[config.mk]
export PLATFORM = ihp-sg13g2
export DESIGN_NAME = usb_rx_data_unpack
export DESIGN_NICKNAME = d
export VERILOG_FILES = /design/src/rtl/usb_rx_pkg.sv /design/src/rtl/crc16_serial.sv /design/src/rtl/usb_rx_data_unpack.sv
export SDC_FILE = /design/constraint.sdc
export NUM_CORES = 1
export LEC_CHECK = 0
export BUFFER_PORTS_ARGS = -buffer_cell sg13g2_buf_2
export CORE_ASPECT_RATIO = 2
export CORE_MARGIN = 25
export CORE_UTILIZATION = 30
export CTS_CLUSTER_SIZE = 4
export DETAILED_ROUTE_END_ITERATION = 16
export GPL_TIMING_DRIVEN = 0
export HOLD_SLACK_MARGIN = 0.06
export PLACE_DENSITY = 0.52
export SLEW_MARGIN = 20
export SYNTH_ARGS = -nofsm -noshare
export SYNTH_HDL_FRONTEND = slang
export SYNTH_SLANG_ARGS = --single-unit
[constraint.sdc]
create_clock -name clock -period 1.5 [get_ports clock]
set_input_delay 0.225 -clock clock [delete_from_list [all_inputs] [get_ports clock]]
set_output_delay 0.225 -clock clock [all_outputs]
set_load 0.01 [all_outputs]
[src/rtl/usb_rx_pkg.sv]
// Shared constants and types for the USB receive data path.
// Pure definitions, no latency.
// No flow control of its own.
package usb_rx_pkg;

  localparam int DATA_BITS = 64;
  localparam int CRC_BITS  = 16;

  localparam logic [15:0] CRC16_POLY     = 16'h8005;
  localparam logic [15:0] CRC16_INIT     = 16'hFFFF;
  // A complemented CRC16 appended MSB-first drives the register to this value.
  localparam logic [15:0] CRC16_RESIDUAL = 16'h800D;

  typedef enum logic [1:0] {
    IDLE = 2'd0,
    RECV = 2'd1,
    DONE = 2'd2
  } state_t;

  // One serial CRC16 step for a single input bit.
  function automatic logic [15:0] crc16_next(input logic [15:0] crc, input logic b);
    logic fb;
    fb = b ^ crc[15];
    return {crc[14:0], 1'b0} ^ (fb ? CRC16_POLY : 16'h0000);
  endfunction

endpackage

[src/rtl/crc16_serial.sv]
// Bit-serial CRC16 register (poly 0x8005), shared by the RX checker and TX generator.
// One bit per enabled cycle; crc reflects all bits up to the previous edge.
// No backpressure; clear has priority over en.
module crc16_serial
  import usb_rx_pkg::*;
(
  input  logic        clock,
  input  logic        reset_n,
  input  logic        clear,
  input  logic        en,
  input  logic        bit_in,
  output logic [15:0] crc
);

  logic [15:0] r_crc;

  // Shift register: reload on clear, advance one bit on en, otherwise hold.
  always_ff @(posedge clock or negedge reset_n) begin
    if (!reset_n) begin
      r_crc <= CRC16_INIT;
    end else if (clear) begin
      r_crc <= CRC16_INIT;
    end else if (en) begin
      r_crc <= crc16_next(r_crc, bit_in);
    end
  end

  assign crc = r_crc;

endmodule

[src/rtl/usb_rx_data_unpack.sv]
// NRZI decode, bit unstuff, CRC16 check and LSB-first assembly of a DATA0 payload.
// Result strobe (data_valid) one cycle after the eop cycle; results held until next packet.
// No backpressure: one line bit per cycle while in_valid, in_valid low simply pauses.
module usb_rx_data_unpack
  import usb_rx_pkg::*;
#(
  parameter int DATA_BITS = usb_rx_pkg::DATA_BITS,
  parameter int CRC_BITS  = usb_rx_pkg::CRC_BITS
) (
  input  logic                 clock,
  input  logic                 reset_n,
  input  logic                 in_bit,
  input  logic                 in_valid,
  input  logic                 eop,
  output logic [DATA_BITS-1:0] data_out,
  output logic                 data_valid,
  output logic                 crc_ok,
  output logic                 stuff_err,
  output logic                 len_err
);

  localparam int TOTAL = DATA_BITS + CRC_BITS;
  // Counter saturates one past the expected length so overruns stay visible.
  localparam int SAT   = TOTAL + 1;
  localparam int CNT_W = $clog2(SAT + 1);
  localparam int IDX_W = $clog2(DATA_BITS);

  state_t           r_state;
  logic             r_prev_line;
  logic [2:0]       r_ones_cnt;
  logic [CNT_W-1:0] r_bit_cnt;

  logic             w_dec;
  logic             w_active;
  logic             w_stuff_slot;
  logic             w_real_bit;
  logic             w_in_data;
  logic [IDX_W-1:0] w_wr_idx;
  logic             w_len_err_fin;
  logic             w_crc_clr;
  logic             w_crc_en;
  logic [15:0]      w_crc;

  // NRZI: no transition on the line means a decoded one.
  assign w_dec         = (in_bit == r_prev_line);
  assign w_active      = (r_state == RECV) && in_valid && !eop;
  // After six consecutive ones the next bit is a stuff bit and never payload.
  assign w_stuff_slot  = (r_ones_cnt == 3'd6);
  assign w_real_bit    = w_active && !w_stuff_slot;
  assign w_in_data     = (r_bit_cnt < CNT_W'(DATA_BITS));
  assign w_wr_idx      = r_bit_cnt[IDX_W-1:0];
  assign w_len_err_fin = len_err || (r_bit_cnt != CNT_W'(TOTAL));
  assign w_crc_clr     = (r_state == IDLE) && in_valid && !eop;
  assign w_crc_en      = w_real_bit;

  crc16_serial u_crc (
    .clock   (clock),
    .reset_n (reset_n),
    .clear   (w_crc_clr),
    .en      (w_crc_en),
    .bit_in  (w_dec),
    .crc     (w_crc)
  );

  // Packet FSM with all result outputs registered.
  always_ff @(posedge clock or negedge reset_n) begin
    if (!reset_n) begin
      r_state     <= IDLE;
      r_prev_line <= 1'b1;
      r_ones_cnt  <= 3'd0;
      r_bit_cnt   <= '0;
      data_out    <= '0;
      data_valid  <= 1'b0;
      crc_ok      <= 1'b0;
      stuff_err   <= 1'b0;
      len_err     <= 1'b0;
    end else begin
      data_valid <= 1'b0;
      case (r_state)
        IDLE: begin
          // The first in_valid cycle is the final PID bit: it only seeds the NRZI reference.
          if (in_valid && !eop) begin
            r_state     <= RECV;
            r_prev_line <= in_bit;
            r_ones_cnt  <= 3'd0;
            r_bit_cnt   <= '0;
            data_out    <= '0;
            crc_ok      <= 1'b0;
            stuff_err   <= 1'b0;
            len_err     <= 1'b0;
          end
        end
        RECV: begin
          if (eop) begin
            r_state    <= DONE;
            data_valid <= 1'b1;
            len_err    <= w_len_err_fin;
            crc_ok     <= (w_crc == CRC16_RESIDUAL) && !w_len_err_fin && !stuff_err;
          end else if (in_valid) begin
            r_prev_line <= in_bit;
            if (w_stuff_slot) begin
              // A one where a stuff zero belongs is a framing error; drop the bit either way.
              r_ones_cnt <= 3'd0;
              if (w_dec) begin
                stuff_err <= 1'b1;
              end
            end else begin
              r_ones_cnt <= w_dec ? (r_ones_cnt + 3'd1) : 3'd0;
              if (w_in_data) begin
                data_out[w_wr_idx] <= w_dec;
              end
              if (r_bit_cnt != CNT_W'(SAT)) begin
                r_bit_cnt <= r_bit_cnt + CNT_W'(1);
                if (r_bit_cnt == CNT_W'(SAT - 1)) begin
                  len_err <= 1'b1;
                end
              end
            end
          end
        end
        DONE: begin
          r_prev_line <= 1'b1;
          r_state     <= IDLE;
        end
        default: begin
          r_state <= IDLE;
        end
      endcase
    end
  end

endmodule

==> results of run 1 <==
path summary, 6_finish.rpt:
kind	start	endpoint	cells past startpoint
setup / recovery	r_state[1]	data_out[55]	10
hold / removal	in_bit	r_prev_line	4
setup reg to reg	r_state[1]	data_out[55]	10
hold reg to reg	data_out[60]	data_out[60]	2
max in group asynchronous	reset_n	data_out[3]	5
min in group asynchronous	reset_n	r_state[1]	2
power groups by stage:
| stage | Combinational (mW) | Sequential [mW] | Clock (mW) |
|---|---|---|---|
| floorplan | 0.373 | 3.65 | 0 |
| detailed placement | 0.637 | 3.65 | 0 |
| global route | 0.721 | 3.63 | 2.61 |
| global placement | 0.589 | 3.66 | 0 |
| finish | 0.669 | 3.62 | 2.46 |
| CTS | 0.653 | 3.62 | 2.51 |
routing by layer:
metal | vias to the layer above | track usage | wire length, um
Metal5 | - | 0 | 5
Metal4 | 2 | 0.00180 | 1100
Metal3 | 148 | 0.0908 | 9400
Metal2 | 2188 | 0.173 | 12800
Metal1 | 2186 | - | -
critical path, cell delays in order, from the launching register on:
cell and delay, ns:
dfrbpq_1 0.20, buf_16 0.09, nor2_2 0.08, nand2_2 0.11, a21o_1 0.15, buf_4 0.08
buf_2 0.13, buf_2 0.12, buf_2 0.12, o21ai_1 0.14, o21ai_1 0.07
timing repair:
item | CTS | global route
gates resized for setup | 11 | 15
pin swaps | 5 | 6
setup buffers | 6 | 12
cloned | 0 | 0
setup endpoints to repair | 58 | 62
state kept, by name (all words and copies together), names as in the netlist:
signal       count
data_out        64
u_crc.crc       16
r_bit_cnt        7
r_ones_cnt       3
r_state          2
crc_ok           1
data_valid       1
len_err          1
r_prev_line      1
stuff_err        1
cell families (layout without fill, tap and decap cells):
| family | Yosys count | in the layout |
|---|---|---|
| AOI/OAI and AO/OA | 230 | 230 |
| DFF | 97 | 97 |
| and+or+nand+nor | 105 | 105 |
| xor gates and xnor gates | 4 | 4 |
| muxes | 4 | 4 |
| buffers and inverters | 68 | 235 |
cell usage after synthesis, types with 2 or more instances:
master | count | area (um2)
inv_1 | 24 | 131
mux2_1 | 3 | 54.4
a22oi_1 | 18 | 195
a21oi_1 | 66 | 599
nand2_1 | 14 | 102
and2_1 | 10 | 90.7
a21o_1 | 4 | 50.8
nor2_2 | 4 | 43.5
dfrbpq_1 | 97 | 4750
o21ai_1 | 140 | 1270
or2_1 | 2 | 18.1
nand4_1 | 5 | 54.4
xnor2_1 | 3 | 43.5
nor3_1 | 3 | 27.2
buf_2 | 17 | 154
buf_4 | 3 | 43.5
nand2_2 | 9 | 98.0
nand3_1 | 5 | 45.4
buf_8 | 7 | 165
nand2b_1 | 12 | 109
nor4_1 | 2 | 21.8
nor3_2 | 3 | 49.0
nor4_2 | 2 | 43.5
nor2b_1 | 12 | 109
buf_1 | 16 | 116
nor2_1 | 17 | 123
area by class of cell:
| class | instances | area (um2) |
|---|---|---|
| Fill cell | 1832 | 17700 |
| Sequential cell | 97 | 4750 |
| Multi-Input combinational cell | 343 | 3310 |
| Timing Repair Buffer | 135 | 1190 |
| Clock buffer | 17 | 749 |
| Buffer | 44 | 524 |
| Inverter | 24 | 131 |
| Clock inverter | 15 | 81.6 |
through the flow:
| stage | power, mW | area [um2] | utilization | hold WS (ns) | worst slack [ns] |
|---|---|---|---|---|---|
| after floorplan | 4.03 | 8690 | - | 0.287 | 0.405 |
| after global placement | 4.25 | 9340 | 0.328 | 0.282 | -0.264 |
| after detailed placement | 4.29 | 9670 | 0.340 | 0.286 | -0.292 |
| after CTS | 6.78 | 10600 | 0.372 | 0.112 | 0.0133 |
| after global routing | 6.96 | 10700 | 0.377 | 0.115 | -0.00776 |
| final | 6.75 | 10700 | 0.377 | 0.136 | 0.0781 |
==> results.md, run 1 <==
Run status:
- The flow ran to the end, but the final reports show violations.
- The checks that failed: fanout limit.

Min path:
- The type of the most critical hold path is in2reg.

Final layout:
- The top cell types in the final layout, fill and taps aside, are o21ai_1 (140), buf_2 (98), dfrbpq_1 (96).
- The antenna diode count is 0.
- The finished layout holds 675 standard cells, fillers aside.
- The most common cell after layout, fill and taps aside is o21ai_1.
- The final layout contains 667 nets.
- In the final layout, the share of cells above drive strength 1 is 0.241.
- Relative to the synthesized area, the layout overhead comes to 23.6%.

Global route:
- The first global-routing pass estimated 34400 um of wire.
- In the global route stage, overall resource usage came out at 0.0643.
- Global routing finished with a remaining overflow of 0.
- The pin count of the biggest net entering global routing is 17.
- The number of global-route vias before repair is 4431.
- The initial antenna violation count is 0.

Critical path:
- The maximum fanout along the worst path is 8.
- STA puts the critical path data required time at 1.68 ns.
- The worst setup path is of the reg2reg kind.
- The arrival time at the worst endpoint is 1.60 ns.
- The worst setup path is launched from a flop.
- The worst register-to-register path has a setup slack of 0.08 ns.
- The kind of capture point of the worst setup path is a flop.

Synthesis:
- The share of the yosys chip area belonging to registers is 0.547.
- The cell area that synthesis handed to floorplanning was 8690 um2.
- The number of unique standard cell types used by synthesis is 36.
- For this run, the number of Yosys warnings is 1.
- Of the total synthesized cell area, the portion taken by XOR and XNOR cells is 0.00668.
- When the netlist entered floorplanning its net count stood at 513.
- The combinational family with the most area after synthesis is compound AO/OA/AOI/OAI gates.
- Synthesis inferred 97 register bits.
- A synthesized cell averages 17.1 um2.
- The compound-gate portion of the synthesized area is 0.247.
- Synthesis handed over a netlist of 508 instances.
- The dominant register cell in the synthesized netlist is dfrbpq_1.
- Measured against the total synthesized area, the mux share comes to 0.00856.
- Of the total synthesized cell area, the portion taken by AND, OR, NAND and NOR gates is 0.116.

Pwr:
- Summed over all nets, the switching power comes to 1.32 mW.
- The switching share of total power is 0.195.
- The internal power of the cells is 5.43 mW.
- The share of total power dissipated in combinational logic is 0.099.
- The reported leakage power is 1170 nW.
- The maximum vdd ir drop is 12.2 mV.
- Of the total power, registers draw 0.536.
- For this design the ratio of total power to cell area is 629 nW/um2.
- The clock network fraction of total power is 0.365.

Place:
- The HPWL after detailed placement is 18100 um.
- After detailed placement, the design holds a cell count of 625.
- Buffers placed on the I/O ports in this run total 72.
- At the end of routability-driven placement, the weighted congestion stood at 0.529.

Drt:
- The routed layout has 4524 vias.
- After detailed routing, the average wire length per cell comes to 34.6 um.
- The DRC violation count after routing is 0.
- Once detail routing completed, the nets flagged for antenna violations numbered 0.
- The mean number of vias per cell is 6.70.
- The pre-antenna-repair detailed-routing pass consisted of 4 iterations.
- The number of DRC violations after detailed-routing iteration 0 is 339.
- The total routed wirelength is 23400 um.

Timing:
- In this run the tightest slew margin relative to its limit is 0.829.
- The max-slew violation count is 0.
- The clock period minus final worst setup slack is 1.42 ns.
- The setup TNS is 0 ns.
- The count of endpoints failing setup in the final report is 0.
- Of the available clock period, the critical path in the final layout requires 0.948.
- At the pin with the least slew margin, the transition time is 0.428 ns.
- The maximum clock frequency is 0.703 GHz.
- The max-fanout violation count came to 1.
- The clock arrives with 0.0167 ns of skew.
- The final hold violation count is 0.

Die:
- The chip height is 291 um.
- The flow inserted 0 tap cells.
- 73 I/O pins were placed.
- The floorplan row count is 63.
- In this run the standard cell core region covers 28500 um2.
- The width of the chip is 170 um.
- The full die area is 49500 um2.
- For this configuration, the core starts out at a cell density of 0.305.

Clock tree:
- The number of H-tree branching levels is 4.
- The hold buffer count at cts is 0.
- The clock network latency to the later pin of the worst-skew pair is 0.31 ns.
- The clock passes through at most 2 buffers.
- The clock transition time at the flip-flop clock pins of the worst setup and hold paths is 0.03 ns.
- Counting the buffers created by CTS gives 17.
- TritonCTS built the clock tree.
- For this design, the sink count on the clock tree is 97.
- The cell sitting at the root of the clock tree is a buf_8.

Run:
- The number of maximum-capacitance violations is 0.
Power figures use the tool's default switching activity.
==> inputs of run 2 (changes only) <==
--- a/config.mk
+++ b/config.mk
@@ -13,6 +13,7 @@
 export DETAILED_ROUTE_END_ITERATION = 16
 export GPL_TIMING_DRIVEN = 0
 export HOLD_SLACK_MARGIN = 0.06
+export MAX_ROUTING_LAYER = Metal4
 export PLACE_DENSITY = 0.52
 export SLEW_MARGIN = 20
 export SYNTH_ARGS = -nofsm -noshare
==> results.md, run 2 (same netlist as run 1, synthesis figures left out) <==
Timing:
- The pin slew with the least headroom to its limit is 0.418 ns (-0.0101 ns).
- The maximum clock frequency was 0.705 GHz (+0.22%).
- The setup TNS came to 0 ns (unchanged).
- Setup repair after global routing could not meet its margin everywhere.
- The final worst setup slack is 0.0812 ns (+0.00309 ns).
- The post-route clock skew was 0.0167 ns (+0.0000501 ns).
- The worst hold slack after final layout came to 0.139 ns (+0.00306 ns).
- The max-slew violation count is 0 (unchanged).
- The final hold violation count came to 0 (unchanged).
- The clock period minus final worst setup slack came to 1.42 ns (-0.00309 ns).
- The count of endpoints failing setup in the final report is 0 (unchanged).
- The max-fanout violation count came to 1 (unchanged).
- The share of the clock period used by the worst path is 0.946 (-0.00206).
- The tightest slew margin relative to the limit came to 0.833 (+0.00403).

Critical path:
- The arrival time at the worst endpoint is 1.60 ns (about the same).
- The kind of capture point of the worst setup path is a flop.
- The endpoint identified for the worst register-to-register timing path is data_out[55].
- The start point of the critical path is r_state[1].
- The required time of the critical path is 1.68 ns (about the same).
- The maximum fanout along the worst path is 8 (unchanged).
- The internal reg-to-reg setup slack is 0.08 ns (about the same).
- The startpoint class of the critical path is a flop.
- The kind of critical path is reg2reg.
- The number of cells on the worst reg-to-reg path came to 10 (unchanged).
- The startpoint of the most critical register-to-register path is r_state[1].
- The worst setup path endpoint is data_out[55].

Final layout:
- From synthesis to final layout, the design area changed by 23.2%.
- The register containing the most flip-flops in the final layout is data_out.
- The area occupied by multi-input gates came to 3300 um2 (-0.22%).
- The sequential standard cell area is 4750 um2 (unchanged).
- The ratio of cells with drive above 1 in the final layout came to 0.239 (-0.00225).
- The library cell used most frequently in the layout, excluding fill and tap cells, is o21ai_1.
- The post-route core utilization is 0.376 (-0.00115).
- Leaving out fill and tap cells, the most frequent cells in the layout are o21ai_1 (140), buf_2 (100), dfrbpq_1 (96).
- The count of filler cells inserted in the layout is 1839 (+0.38%).
- The antenna diode count was 0 (unchanged).
- The net count reported at finish is 665 (-0.30%).
- The flip-flop count of the largest register after layout is 64 (unchanged).

Die:
- The placeable core region was 28500 um2 (unchanged).
- The chip height is 291 um (unchanged).
- The width of the chip is 170 um (unchanged).
- The number of top-level pins is 73 (unchanged).
- The initial core utilization was 0.305 (unchanged).
- The full die area is 49500 um2 (unchanged).
- The floorplan row count is 63 (unchanged).
- The inserted tap cell count is 0 (unchanged).

Clock tree:
- TritonCTS built the clock tree.
- The maximum count of clock buffers along a single path was 2 (unchanged).
- The clock network latency to the later pin of the worst-skew pair is 0.31 ns (about the same).
- The number of H-tree branching levels came to 4 (unchanged).
- The total CTS buffers was 17 (unchanged).
- The tree is rooted in a buf_8.
- The number of sinks handled by clock tree synthesis was 97 (unchanged).
- The hold buffer count at cts is 0 (unchanged).
- The clock transition time at the flip-flop clock pins of the worst setup and hold paths was 0.03 ns (about the same).

Min path:
- The path class of the tightest hold or removal check is in2reg.
- The cell count of the worst hold path came to 4 (unchanged).

Drt:
- The number of DRC violations after detailed-routing iteration 0 is 319 (-5.9%).
- The number of vias after detailed routing is 4480 (-0.97%).
- The number of nets with antenna violations after detailed routing came to 0 (unchanged).
- The total routed wirelength was 23300 um (-0.39%).
- The Metal4 wire length is 1390 um (+26%).
- The routed wirelength normalized by instance count is 34.6 um (about the same).
- The Metal3 wirelength from detailed routing is 9430 um (+0.35%).
- The DRC violation count after routing came to 0 (unchanged).
- The routed length on Metal2 is 12400 um (-3.2%).
- The mean number of vias per cell is 6.66 (-0.68%).
- The detailed-routing iteration count for the pre-antenna-repair pass is 4 (unchanged).

Run status:
- The run finished, with violations left.
- The checks that failed: fanout limit.

Place:
- The worst slack at placement is -0.292 ns (unchanged).
- The detailed-placement wirelength estimate came to 18100 um (unchanged).
- The port buffer count came to 72 (unchanged).
- The placer's final routability congestion estimate was 0.656 (+24%).

Run:
- The number of maximum-capacitance violations is 0 (unchanged).

Global route:
- The total grt overflow is 0 (unchanged).
- The overall track demand over capacity in global routing is 0.0886 (+0.0243).
- The first-pass GRT wire length is 34400 um (about the same).
- The initial antenna violation count is 0 (unchanged).
- The number of global-route vias before repair was 4461 (+0.68%).
- The pin count of the biggest net entering global routing is 17 (unchanged).

Pwr:
- The maximum vdd ir drop was 12.3 mV (+0.48%).
- The power density relative to cell area is 631 nW/um2 (+0.33%).
- The reported leakage power was 1170 nW (about the same).
==> run 2: changes by cell type in the layout (fill, tap and decap cells not counted) <==
cell / previous run / this run
buf_1: 63 / 61
buf_2: 98 / 100
nand2_1: 13 / 14
nor2_1: 12 / 13
nand2_2: 10 / 9
nor2_2: 9 / 8
buf_4: 9 / 7
==> run 2: per-stage QoR <==
| stage | area, um2 | instances | power, mW |
|---|---|---|---|
| final | 10700 | 673 | 6.76 |
| after global routing | 10700 | 673 | 6.96 |
| after CTS | 10600 | 663 | 6.78 |
| after detailed placement | 9670 | 625 | 4.29 |
| after global placement | 9340 | 580 | 4.25 |
| after floorplan | 8690 | 508 | 4.03 |
==> run 2: what timing repair did <==
action,4_1_cts,5_1_grt
setup endpoints to repair,58,62
pin swaps,5,7
setup buffers,6,10
resized for setup,11,13
==> run 2: power breakdown <==
part           switching [mW]  total, mW  internal [mW]
Sequential             0.0324       3.62           3.59
Combinational           0.449      0.665          0.216
Clock                   0.840       2.47           1.63
==> run 2: per-layer routing <==
metal	GRT usage	vias up	share of wire
Metal1	-	2178	-
Metal2	0.168	2157	0.53
Metal3	0.0906	145	0.41
Metal4	0.00664	0	0.060
Metal5	-	-	0
==> run 2: how the worst min path moves through the flow <==
stage | startpoint | to | slack (ns)
after global routing | in_bit | r_prev_line | 0.12
after global placement | data_out[50] | data_out[50] | 0.28
final | in_bit | r_prev_line | 0.14
after floorplan | u_crc.crc[8] | u_crc.crc[9] | 0.29
after CTS | in_bit | r_prev_line | 0.11
after detailed placement | data_out[9] | data_out[9] | 0.29
==> run 2: cell type report <==
cell class	count	share of cell area
Multi-Input combinational cell	343	0.308
Clock inverter	15	0.00763
Timing Repair Buffer	133	0.109
Sequential cell	97	0.444
Buffer	44	0.0490
Clock buffer	17	0.0700
Inverter	24	0.0122
==> run 2: critical path: stages, from the launching register on <==
cell and delay [ns]:
dfrbpq_1 0.20, buf_16 0.09, nor2_2 0.08, nand2_2 0.10, a21o_1 0.14, buf_4 0.08
buf_2 0.13, buf_2 0.11, buf_2 0.12, o21ai_1 0.15, o21ai_1 0.08
==> inputs of run 3 (changes only) <==
--- a/config.mk
+++ b/config.mk
@@ -5,6 +5,7 @@
 export SDC_FILE = /design/constraint.sdc
 export NUM_CORES = 1
 export LEC_CHECK = 0
+export ABC_AREA = 1
 export BUFFER_PORTS_ARGS = -buffer_cell sg13g2_buf_2
 export CORE_ASPECT_RATIO = 2
 export CORE_MARGIN = 25
@@ -14,7 +15,7 @@
 export GPL_TIMING_DRIVEN = 0
 export HOLD_SLACK_MARGIN = 0.06
 export MAX_ROUTING_LAYER = Metal4
-export PLACE_DENSITY = 0.52
+export PLACE_DENSITY = 0.51
 export SLEW_MARGIN = 20
 export SYNTH_ARGS = -nofsm -noshare
 export SYNTH_HDL_FRONTEND = slang
==> results.md, run 3 <==
Critical path:
- The arrival time at the worst endpoint was 1.63 ns (+0.03 ns).
- The required time of the critical path was 1.69 ns (about the same).
- The highest cell delay on the worst timing path is 0.19 ns (about the same).
- Walking the worst path, the cells encountered are inv_4 -> nand3_1 -> buf_4 -> inv_4 -> o21ai_1 -> buf_4 -> buf_8 -> nor2_2 -> buf_16 -> buf_16 -> buf_8 -> buf_4 -> nand3_1 -> nand2_2.
- STA classifies the critical path endpoint as a flop.
- Among the stages of the critical path, the cell type that occurs most often is buf_4.
- The highest-delay cell along the critical path is dfrbpq_2.
- The startpoint of the most critical register-to-register path is r_state[1].
- The maximum fanout along the worst path is 8 (unchanged).
- The worst setup path is of the reg2reg kind.
- The startpoint class of the critical path is a flop.
- The critical path starts at r_state[1].

Timing:
- The post-route clock skew came to 0.00459 ns (-0.0121 ns).
- The clock period minus final worst setup slack is 1.45 ns (+0.0268 ns).
- The count of endpoints failing setup in the final report is 0 (unchanged).
- The setup TNS is 0 ns (unchanged).
- The max-slew violation count was 0 (unchanged).
- The final hold violation count was 0 (unchanged).
- The tightest slew margin relative to the limit is 0.808 (-0.0256).
- Setup repair after global routing left no endpoint under its margin.
- The max-fanout violation count was 1 (unchanged).
- The share of the clock period used by the worst path is 0.964 (+0.0179).
- The maximum clock frequency came to 0.692 GHz (-1.9%).
- The pin slew with the least headroom to its limit was 0.482 ns (+0.0642 ns).

Synthesis:
- The cell type contributing the most total cell area after synthesis is dfrbpq_1.
- By area the synthesized netlist is led by dfrbpq_1 (46%), nand2_2 (12%), nand2_1 (8.9%).
- The synthesized instance count was 692 (+36%).
- The mean instance size in the synthesized netlist is 14.9 um2 (-13%).
- The number of unique standard cell types used by synthesis came to 24 (-33%).
- The commonest cells after synthesis are nand2_1 (127), nand2_2 (112), dfrbpq_1 (97).
- The netlist area before placement was 10300 um2 (+19%).
- The fraction of post-synthesis cell area in the top cell type by area is 0.460 (-0.0875).
- The number of flip-flops and latches in the synthesized netlist is 97 (unchanged).
- The total of warnings raised by yosys is 1 (unchanged).
- The most repeated cell in the gate-level netlist after synthesis is nand2_1.
- The number of nets produced by synthesis was 697 (+36%).
- For this run, the leading register cell type out of synthesis is dfrbpq_1.
- The share of the yosys chip area belonging to registers is 0.460 (-0.0875).

Final layout:
- The top cell types in the final layout, fill and taps aside, are nand2_1 (127), nand2_2 (112), inv_1 (102).
- Ranked by flip-flop count, first place goes to data_out.
- Compared with the post-synthesis result, the final layout area differs by 21.3%.
- The flip-flop count of the largest register after layout is 64 (unchanged).
- The antenna diode count was 0 (unchanged).
- The library cell used most frequently in the layout, excluding fill and tap cells, is nand2_1.
- The ratio of cells with drive above 1 in the final layout was 0.333 (+0.0937).
- The net count reported at finish is 845 (+27%).

Clock tree:
- The total CTS buffers was 17 (unchanged).
- The CTS tree is done.
- The tree is rooted in a buf_8.
- The clock network latency to the later pin of the worst-skew pair is 0.30 ns (about the same).
- The clock transition time at the flip-flop clock pins of the worst setup and hold paths is 0.03 ns (about the same).
- The number of H-tree branching levels was 4 (unchanged).
- The maximum count of clock buffers along a single path came to 2 (unchanged).
- The number of sinks handled by clock tree synthesis is 97 (unchanged).

Drt:
- The highest layer touched by signal routing is Metal4.
- The total routed wirelength was 24700 um (+6.2%).
- The DRC violation count after routing came to 0 (unchanged).
- The number of vias after detailed routing came to 4895 (+9.3%).
- The Metal3 wirelength from detailed routing was 9610 um (+1.8%).
- The number of DRC violations after detailed-routing iteration 0 came to 238 (-25%).
- The mean number of vias per cell was 5.74 (-14%).
- The routed length on Metal2 is 14500 um (+17%).
- The Metal4 wire length is 564 um (-59%).
- The routed wirelength normalized by instance count is 29.0 um (-16%).
- The detailed-routing iteration count for the pre-antenna-repair pass is 4 (unchanged).
- The number of nets with antenna violations after detailed routing is 0 (unchanged).

Global route:
- The pin count of the biggest net entering global routing is 17 (unchanged).
- The initial antenna violation count was 0 (unchanged).
- The number of global-route vias before repair is 4895 (+9.7%).
- The first-pass GRT wire length came to 36700 um (+6.8%).
- The total grt overflow is 0 (unchanged).
- The overall track demand over capacity in global routing is 0.0824 (-0.00623).

Pwr:
- The total power draw is 7.21 mW (+6.8%).
- The maximum vdd ir drop is 8.04 mV (-35%).
- The power density relative to cell area is 575 nW/um2 (-8.9%).
- The reported leakage power is 1420 nW (+21%).

Run status:
- The run finished, with violations left.
- The final reports fail on fanout limit.

Place:
- The port buffer count is 72 (unchanged).
- The detailed-placement wirelength estimate is 19000 um (+4.7%).
- The placer's final routability congestion estimate came to 0.575 (-12%).

Min path:
- The path class of the tightest hold or removal check is in2reg.
- The source of the worst hold timing path is eop.

Die:
- The chip height is 313 um (+7.5%).
- The placeable core region came to 34100 um2 (+20%).
- The initial core utilization is 0.304 (-0.00157).
- The full die area was 56700 um2 (+14%).
- The number of top-level pins is 73 (unchanged).
- The floorplan row count is 69 (+9.5%).
- The width of the chip is 181 um (+6.4%).
- The inserted tap cell count is 0 (unchanged).

Run:
- The number of maximum-capacitance violations is 0 (unchanged).
-- run 3: per-stage QoR --
step	std cells	utilization	worst slack [ns]	hold WS (ns)	area (um2)
final	853	0.368	0.0544	0.0988	12500
after global routing	853	0.368	0.000478	0.0666	12500
after CTS	851	0.364	0.00220	0.0717	12400
after detailed placement	814	0.333	-0.862	0.279	11400
after global placement	764	0.323	-0.361	0.275	11000
after floorplan	692	-	0.359	0.268	10300
-- run 3: final cells by class --
type / count / area (um2)
Timing Repair Buffer: 129 / 1360
Inverter: 95 / 546
Clock buffer: 17 / 749
Multi-Input combinational cell: 460 / 4240
Buffer: 40 / 813
Sequential cell: 97 / 4750
Fill cell: 2261 / 21500
Clock inverter: 15 / 81.6
-- run 3: metal layers --
metal / vias up / global-route usage
Metal5: - / -
Metal4: 0 / 0
Metal3: 67 / 0.0806
Metal2: 2260 / 0.167
Metal1: 2568 / -
-- run 3: path summary, 6_finish.rpt --
path	end	slack [ns]	depth (start not counted)
max in group asynchronous	u_crc.crc[15]	0.37	5
hold reg to reg	data_out[10]	0.28	2
setup reg to reg	data_out[12]	0.05	14
hold / removal	r_state[0]	0.1	2
min in group asynchronous	data_out[50]	0.46	3
setup / recovery	data_out[12]	0.05	14
-- run 3: kinds of logic (layout without fill, tap and decap cells) --
| kind of cell | after synthesis | count (layout) | share of synthesized area |
|---|---|---|---|
| DFF | 97 | 97 | 0.460 |
| xor gates and xnor gates | 5 | 5 | 0.00702 |
| and+or+nand+nor | 360 | 360 | 0.319 |
| buffers and inverters | 135 | 296 | 0.131 |
| AOI/OAI and AO/OA | 95 | 95 | 0.0835 |
-- run 3: power breakdown --
group | internal (mW) | switching [mW]
clock | 1.63 | 0.862
sequential | 3.77 | 0.0769
combinational | 0.355 | 0.523
total | 5.75 | 1.46
-- run 3: repair_timing --
action                                  in CTS  in global routing
endpoints found under the hold margin        1                  0
gates cloned                                 0                  0
hold buffers                                 1                  0
gates resized for setup                     36                 21
endpoints found under the setup margin      73                 62
setup buffers                                4                  2
pin swaps                                    5                 11
-- run 3: worst max-delay path, delay by kind of cell (launching register included) --
kind                   cells  cell delay (ns)
AOI/OAI and AO/OA          1             0.05
buffers and inverters      9             0.72
DFF                        1             0.19
and+or+nand+nor            4             0.36
